## config.mk

```make
export PLATFORM = ihp-sg13g2
export DESIGN_NAME = axi_read_arbiter_rr
export DESIGN_NICKNAME = d
export VERILOG_FILES = /design/src/rtl/axi_read_arbiter_rr.sv
export SDC_FILE = /design/constraint.sdc
export NUM_CORES = 1
export LEC_CHECK = 0
export BUFFER_PORTS_ARGS = -buffer_cell sg13g2_buf_2
export CAP_MARGIN = 20
export CORE_MARGIN = 24
export CORE_UTILIZATION = 52
export CTS_CLUSTER_SIZE = 7
export DETAILED_ROUTE_END_ITERATION = 8
export GPL_TIMING_DRIVEN = 0
export PLACE_DENSITY = 0.93
export SLEW_MARGIN = 20
export SYNTH_ARGS = -nofsm -noshare
export SYNTH_HDL_FRONTEND = slang
export SYNTH_SLANG_ARGS = --single-unit
```

## constraint.sdc

```tcl
create_clock -name clk -period 2.65 [get_ports clk]
set_input_delay 0.53 -clock clk [delete_from_list [all_inputs] [get_ports clk]]
set_output_delay 0.53 -clock clk [all_outputs]
set_load 0.02 [all_outputs]
```

## src/rtl/axi_read_arbiter_rr.sv

```systemverilog
`default_nettype none
// ============================================================================
// Module   : axi_read_arbiter_rr
// Purpose  : Read-channel arbiter between READ_MASTERS cache/prefetch read
//            masters and one external AXI read port. Round-robin or fixed
//            priority address grant, hardware-assigned ARID (= master index),
//            one address register stage, RDATA_DEPTH-entry read-data FIFO
//            routed back to masters by RID.
//            Optional feature macro: ARB_OUTSTANDING_LIMIT_EN (per-master
//            outstanding-burst limit of MAX_OUTSTANDING).
// Revision : 1.0 - initial release
// ============================================================================
module axi_read_arbiter_rr #(
  parameter int READ_MASTERS    = 3,
  parameter int ROUND_ROBIN     = 1,
  parameter int RDATA_DEPTH     = 2,
  parameter int MAX_OUTSTANDING = 2,
  parameter int ADDR_WIDTH      = 32,
  parameter int DATA_WIDTH      = 32
) (
  input  logic                             clk,
  input  logic                             rst_n,
  // external address channel
  output logic                             axi_arvalid,
  input  logic                             axi_arready,
  output logic [3:0]                       axi_arid,
  output logic [7:0]                       axi_arlen,
  output logic [ADDR_WIDTH-1:0]            axi_araddr,
  // external data channel
  input  logic                             axi_rvalid,
  output logic                             axi_rready,
  input  logic [3:0]                       axi_rid,
  input  logic                             axi_rlast,
  input  logic [DATA_WIDTH-1:0]            axi_rdata,
  // per-master address requests (flattened, master i at slice i)
  input  logic [READ_MASTERS-1:0]          mem_arvalid,
  output logic [READ_MASTERS-1:0]          mem_arready,
  input  logic [READ_MASTERS*8-1:0]        mem_arlen,
  input  logic [READ_MASTERS*ADDR_WIDTH-1:0] mem_araddr,
  // per-master responses: valid/ready per master, payload shared by all
  output logic [READ_MASTERS-1:0]          mem_rvalid,
  input  logic [READ_MASTERS-1:0]          mem_rready,
  output logic [3:0]                       mem_rid,
  output logic                             mem_rlast,
  output logic [DATA_WIDTH-1:0]            mem_rdata,
  // sticky: a beat arrived whose RID names no master
  output logic                             rid_error
);

  localparam int IDX_W = (READ_MASTERS > 1) ? $clog2(READ_MASTERS) : 1;
  localparam int PTR_W = $clog2(RDATA_DEPTH);

  // ---------------------------------------------------------------- address
  logic [READ_MASTERS-1:0] w_eligible;
  logic                    w_grant_valid;
  logic [IDX_W-1:0]        w_grant_idx;
  logic [7:0]              w_grant_len;
  logic [ADDR_WIDTH-1:0]   w_grant_addr;
  logic                    w_stage_ready;
  logic                    w_accept;
  int                      w_cand;

  logic [IDX_W-1:0]        r_last_grant;
  logic                    r_arvalid;
  logic [3:0]              r_arid;
  logic [7:0]              r_arlen;
  logic [ADDR_WIDTH-1:0]   r_araddr;

  // ---------------------------------------------------------------- data
  logic [3:0]              r_fifo_id   [RDATA_DEPTH];
  logic                    r_fifo_last [RDATA_DEPTH];
  logic [DATA_WIDTH-1:0]   r_fifo_data [RDATA_DEPTH];
  logic [PTR_W-1:0]        r_wr_ptr;
  logic [PTR_W-1:0]        r_rd_ptr;
  logic [PTR_W:0]          r_count;
  logic                    r_rready;
  logic                    r_rid_error;

  logic                    w_push;
  logic                    w_pop;
  logic                    w_head_valid;
  logic [3:0]              w_head_id;
  logic                    w_head_last;
  logic                    w_head_bad;
  logic                    w_target_ready;
  logic [PTR_W:0]          w_count_next;

`ifdef ARB_OUTSTANDING_LIMIT_EN
  localparam int CNT_W = $clog2(MAX_OUTSTANDING + 1);
  logic [CNT_W-1:0] r_outstanding [READ_MASTERS];

  // A master sitting at its burst limit drops out of arbitration
  generate
    for (genvar i = 0; i < READ_MASTERS; i++) begin : g_eligible
      assign w_eligible[i] = mem_arvalid[i] &&
                             (r_outstanding[i] != CNT_W'(MAX_OUTSTANDING));
    end
  endgenerate
`else
  assign w_eligible = mem_arvalid;
`endif

  // The stage accepts a new request when empty or draining this cycle
  assign w_stage_ready = axi_arready || !r_arvalid;
  assign w_accept      = w_grant_valid && w_stage_ready;

  // Pick the winner: lowest eligible index, or first eligible after last grant
  always_comb begin
    w_grant_valid = 1'b0;
    w_grant_idx   = '0;
    w_grant_len   = '0;
    w_grant_addr  = '0;
    w_cand        = 0;
    for (int k = 0; k < READ_MASTERS; k++) begin
      if (ROUND_ROBIN != 0) begin
        w_cand = (int'(r_last_grant) + 1 + k) % READ_MASTERS;
      end else begin
        w_cand = k;
      end
      if (!w_grant_valid && w_eligible[w_cand]) begin
        w_grant_valid = 1'b1;
        w_grant_idx   = IDX_W'(w_cand);
        w_grant_len   = mem_arlen[w_cand*8 +: 8];
        w_grant_addr  = mem_araddr[w_cand*ADDR_WIDTH +: ADDR_WIDTH];
      end
    end
  end

  // Only the winner sees ARREADY, and only when the stage can take it
  generate
    for (genvar i = 0; i < READ_MASTERS; i++) begin : g_arready
      assign mem_arready[i] = w_stage_ready && w_grant_valid &&
                              (w_grant_idx == IDX_W'(i));
    end
  endgenerate

  // Round-robin pointer moves only on an accepted grant
  always_ff @(posedge clk or negedge rst_n) begin
    if (!rst_n) begin
      r_last_grant <= IDX_W'(READ_MASTERS - 1);
    end else if (w_accept) begin
      r_last_grant <= w_grant_idx;
    end
  end

  // Address output stage; payload holds while the external slave stalls
  always_ff @(posedge clk or negedge rst_n) begin
    if (!rst_n) begin
      r_arvalid <= 1'b0;
      r_arid    <= '0;
      r_arlen   <= '0;
      r_araddr  <= '0;
    end else if (w_accept) begin
      r_arvalid <= 1'b1;
      r_arid    <= 4'(w_grant_idx);
      r_arlen   <= w_grant_len;
      r_araddr  <= w_grant_addr;
    end else if (axi_arready) begin
      r_arvalid <= 1'b0;
    end
  end

  assign axi_arvalid = r_arvalid;
  assign axi_arid    = r_arid;
  assign axi_arlen   = r_arlen;
  assign axi_araddr  = r_araddr;

  // ---------------------------------------------------------------- R FIFO
  assign w_push       = axi_rvalid && r_rready;
  assign w_head_valid = (r_count != '0);
  assign w_head_id    = r_fifo_id[r_rd_ptr];
  assign w_head_last  = r_fifo_last[r_rd_ptr];
  // 5-bit compare so READ_MASTERS=16 does not wrap
  assign w_head_bad   = ({1'b0, w_head_id} >= 5'(READ_MASTERS));

  // RREADY of the master addressed by the head beat
  always_comb begin
    w_target_ready = 1'b0;
    for (int i = 0; i < READ_MASTERS; i++) begin
      if (mem_rready[i] && (w_head_id == 4'(i))) begin
        w_target_ready = 1'b1;
      end
    end
  end

  // Unroutable beats are dropped as soon as they reach the head
  assign w_pop        = w_head_valid && (w_head_bad || w_target_ready);
  assign w_count_next = r_count + (PTR_W+1)'(w_push) - (PTR_W+1)'(w_pop);

  // Beat storage; contents are don't-care while the slot is empty
  always_ff @(posedge clk) begin
    if (w_push) begin
      r_fifo_id[r_wr_ptr]   <= axi_rid;
      r_fifo_last[r_wr_ptr] <= axi_rlast;
      r_fifo_data[r_wr_ptr] <= axi_rdata;
    end
  end

  // FIFO pointers, occupancy and registered external RREADY
  always_ff @(posedge clk or negedge rst_n) begin
    if (!rst_n) begin
      r_wr_ptr <= '0;
      r_rd_ptr <= '0;
      r_count  <= '0;
      r_rready <= 1'b1;
    end else begin
      if (w_push) r_wr_ptr <= r_wr_ptr + 1'b1;
      if (w_pop)  r_rd_ptr <= r_rd_ptr + 1'b1;
      r_count  <= w_count_next;
      r_rready <= (w_count_next != (PTR_W+1)'(RDATA_DEPTH));
    end
  end

  // Sticky bad-RID flag, raised the cycle after the bad beat is dropped
  always_ff @(posedge clk or negedge rst_n) begin
    if (!rst_n) begin
      r_rid_error <= 1'b0;
    end else if (w_pop && w_head_bad) begin
      r_rid_error <= 1'b1;
    end
  end

  assign axi_rready = r_rready;
  assign rid_error  = r_rid_error;
  assign mem_rid    = w_head_id;
  assign mem_rlast  = w_head_last;
  assign mem_rdata  = r_fifo_data[r_rd_ptr];

  generate
    for (genvar i = 0; i < READ_MASTERS; i++) begin : g_rvalid
      assign mem_rvalid[i] = w_head_valid && (w_head_id == 4'(i));
    end
  endgenerate

`ifdef ARB_OUTSTANDING_LIMIT_EN
  // Bursts in flight: up on accepted grant, down on popped RLAST beat
  always_ff @(posedge clk or negedge rst_n) begin
    if (!rst_n) begin
      for (int i = 0; i < READ_MASTERS; i++) begin
        r_outstanding[i] <= '0;
      end
    end else begin
      for (int i = 0; i < READ_MASTERS; i++) begin
        if ((w_accept && (w_grant_idx == IDX_W'(i))) &&
            !(w_pop && !w_head_bad && w_head_last && (w_head_id == 4'(i)))) begin
          r_outstanding[i] <= r_outstanding[i] + 1'b1;
        end else if (!(w_accept && (w_grant_idx == IDX_W'(i))) &&
                     (w_pop && !w_head_bad && w_head_last && (w_head_id == 4'(i)))) begin
          r_outstanding[i] <= r_outstanding[i] - 1'b1;
        end
      end
    end
  end
`endif

endmodule
`default_nettype wire

```

==> results.yml <==
outcome:
  status: "finished with violations"
  violations: "fanout limit"
critical_path:
  rrSetupSlack_ns: 0.91
  critPathCapture: "mem_arready[0]"
  setup.worst_path.end_class: "output port"
  cp.arrival_ns: 1.86
  worstSetupStartpointType: "primary input"
  rr_worst_depth: 11
  critPathLaunch: "mem_arvalid[1]"
  cp.required_ns: 2.12
  critPathKind: "primary input to output port"
  timing.rr.end: "axi_araddr[21]"
  r2r-start: "r_last_grant[0]"
  worst-path-max-fanout: 8
clock_network:
  cts_buffers: 49
  cts-root-buf: "buf_8"
  cts_max_path_buffers: 3
  cts_setup_buffers: 0
  htree_levels: 5
  cts.sinks: 124
  cts_tree: "done"
  clkTransAtPathRegs_ns: 0.02
  cts-resized-gates: 0
  postCtsHoldBufs: 0
  clkLatencyLatePin_ns: 0.36
yosys:
  syn_area_per_cell_sq_um: 20.41
  synth_top_area_share: 0.5543
  yosysTopAreaCell: "dfrbpq_1"
  syn_area_sq_um: 10960
  synthCells: 537
  synth.area.top_cells: "dfrbpq_1 (55%), mux2_1 (18%), a22oi_1 (7.5%)"
  ys.warnings.count: 1
  seq_area_frac_synth: 0.5543
  yosysUniqueCellTypes: 34
  ys_ff_latch: 124
flow_run:
  drv_cap: 0
power:
  swShare: 0.2582
  internal_power_mw: 6.543
  power_density_nw_per_um2: 564.3
  power_switching_mw: 2.277
  p_leak_nw: 445.5
  vdd_drop_max_mv: 9.906
  combPwrFrac: 0.286
  power_frac_seq: 0.428
  clock_power_share: 0.286
route:
  avgViaCountPerCell: 5.995
  firstDrtPassIters: 4
  antenna_left: 0
  wl_per_cell_um: 33.79
  wl_mm: 32.44
  dr_total_vias: 5755
  drtIter0Drc: 406
  drc: 0
cells_and_area:
  antenna_cells: 0
  finalNonFillerCells: 960
  final_cell_mix: "buf_2 (274), dfrbpq_1 (124), mux2_1 (110)"
  syn2layout_area_growth_pct: 42.60
  fill_cells: 732
  final_nets: 1125
  multiInputGateArea_sq_um: 4162
  seqCellArea_sq_um: 6075
  layout-drive-gt1-share: 0.3542
  final_common_cell: "buf_2"
timing:
  grt_setup_unrepaired: "false"
  drv_slew: 0
  worst_pin_slew_ns: 0.2884
  fmax_ghz: 0.4184
  finalCritPeriodShare: 0.9020
  slew_headroom: 0.8850
  fin_tns_setup_ns: 0
  finalHoldViolations: 0
  min_period_ns: 2.390
  fin_skew_ns: 0.009101
  setup-violations-final: 0
  drv_fanout: 1
place:
  io_buffers: 253
  gp_congestion: 0.6175
  hpwlAfterDp_mm: 25.31
  post-place-cells: 905
die:
  placementRows: 37
  tap_cells: 0
  initial_utilization: 0.5407
  dieWidth_um: 193.2
  ios: 257
  die-area_sq_um: 37320
  die_h_um: 193.2
  core-area_sq_um: 20270
global_routing:
  grtUsageTotal: 0.1116
  grt_pass1_vias: 5753
  gr-total-overflow: 0
  grt_pass1_wl_mm: 45.46
  antenna_found_initial: 0
  grt_max_degree: 17
hold_path:
  hold_path_class: "register to register"
  worstHoldStart: "rid_error"
## cells in the mapped netlist
| cell type | count |
|---|---|
| dfrbpq_1 | 124 |
| mux2_1 | 110 |
| a22oi_1 | 76 |
| inv_1 | 43 |
| a21oi_1 | 41 |
| buf_2 | 21 |
| buf_1 | 13 |
| nand2_1 | 13 |
| o21ai_1 | 12 |
| nor2_1 | 11 |
| buf_4 | 10 |
| a221oi_1 | 8 |
| nor2b_1 | 7 |
| nor3_1 | 7 |
| nand4_1 | 6 |
| a21o_1 | 5 |
| or2_1 | 5 |
| and2_1 | 3 |
| nand3_1 | 3 |
| buf_8 | 2 |
| mux2_2 | 2 |
| nand2b_1 | 2 |
| xor2_1 | 2 |
| a21oi_2 | 1 |
| and3_1 | 1 |
| and4_1 | 1 |
| nand3b_1 | 1 |
| nor2b_2 | 1 |
| nor3_2 | 1 |
| or3_1 | 1 |
| or4_1 | 1 |
| tiehi | 1 |
| tielo | 1 |
| xnor2_1 | 1 |
## per-stage QoR
step,instance area (sq um),util,power (mW),setup slack [ns],hold WS (ns)
2_1_floorplan,11500,-,5.296,0.8330,0.2668
3_3_place_gp,13790,0.6804,6.092,0.6767,0.2688
3_5_place_dp,14090,0.6951,6.252,0.2744,0.2747
4_1_cts,15620,0.7704,8.833,0.2694,0.2828
5_1_grt,15630,0.7711,9.163,0.1572,0.3017
6_report,15630,0.7711,8.821,0.2598,0.2799
## sequential cells by signal (all words and copies together), names as in the netlist
signal        count
axi_araddr       32
axi_arid          1
axi_arlen         8
axi_arvalid       1
axi_rready        1
r_count           2
r_fifo_data      64
r_fifo_id         8
r_fifo_last       2
r_last_grant      2
r_rd_ptr          1
r_wr_ptr          1
rid_error         1
## per-layer routing
layer,vias to the layer above,routed length (um),global-route usage
Metal3,233,14290,0.1720
Metal2,2702,16570,0.2837
Metal1,2820,-,-
Metal5,-,0,0
Metal4,0,1585,0.003489
## cell families after synthesis
kind of cell | synth area share
AO/OA/AOI/OAI | 0.1368
XOR/XNOR | 0.003973
buffers and inverters | 0.06490
flip-flops | 0.5543
multiplexers | 0.1857
other | 0.001324
AND/OR/NAND/NOR | 0.05298
## critical path: stages
cell	delay [ns]
buf_2	0.09
nor3_1	0.18
or2_1	0.11
buf_2	0.12
buf_4	0.12
buf_1	0.18
buf_4	0.15
buf_1	0.18
nor3_1	0.08
buf_2	0.11
## final cells by class
type / instances / share of cell area
tie cells: 76 / 0.03528
flip-flops and latches: 124 / 0.3886
repair buffers: 296 / 0.1668
clock inverters: 4 / 0.001393
inverters: 43 / 0.01497
multi-input cells: 322 / 0.2662
clock buffers: 49 / 0.09622
plain buffers: 46 / 0.03052
## power by group through the flow
stage	Combinational, mW	Sequential, mW	Clock (mW)
after floorplan	1.56	3.74	0
after global placement	2.35	3.74	0
after detailed placement	2.47	3.78	0
after CTS	2.53	3.78	2.53
after global routing	2.70	3.83	2.63
final	2.52	3.78	2.52
## how the worst min path moves through the flow
stage,end,slack (ns),cells after the start
after floorplan,r_wr_ptr,0.27,1
after global placement,rid_error,0.27,2
after detailed placement,rid_error,0.27,2
after CTS,rid_error,0.28,2
after global routing,axi_arlen[4],0.30,2
final,rid_error,0.28,2
No activity file was read; power rests on OpenSTA's default activity.
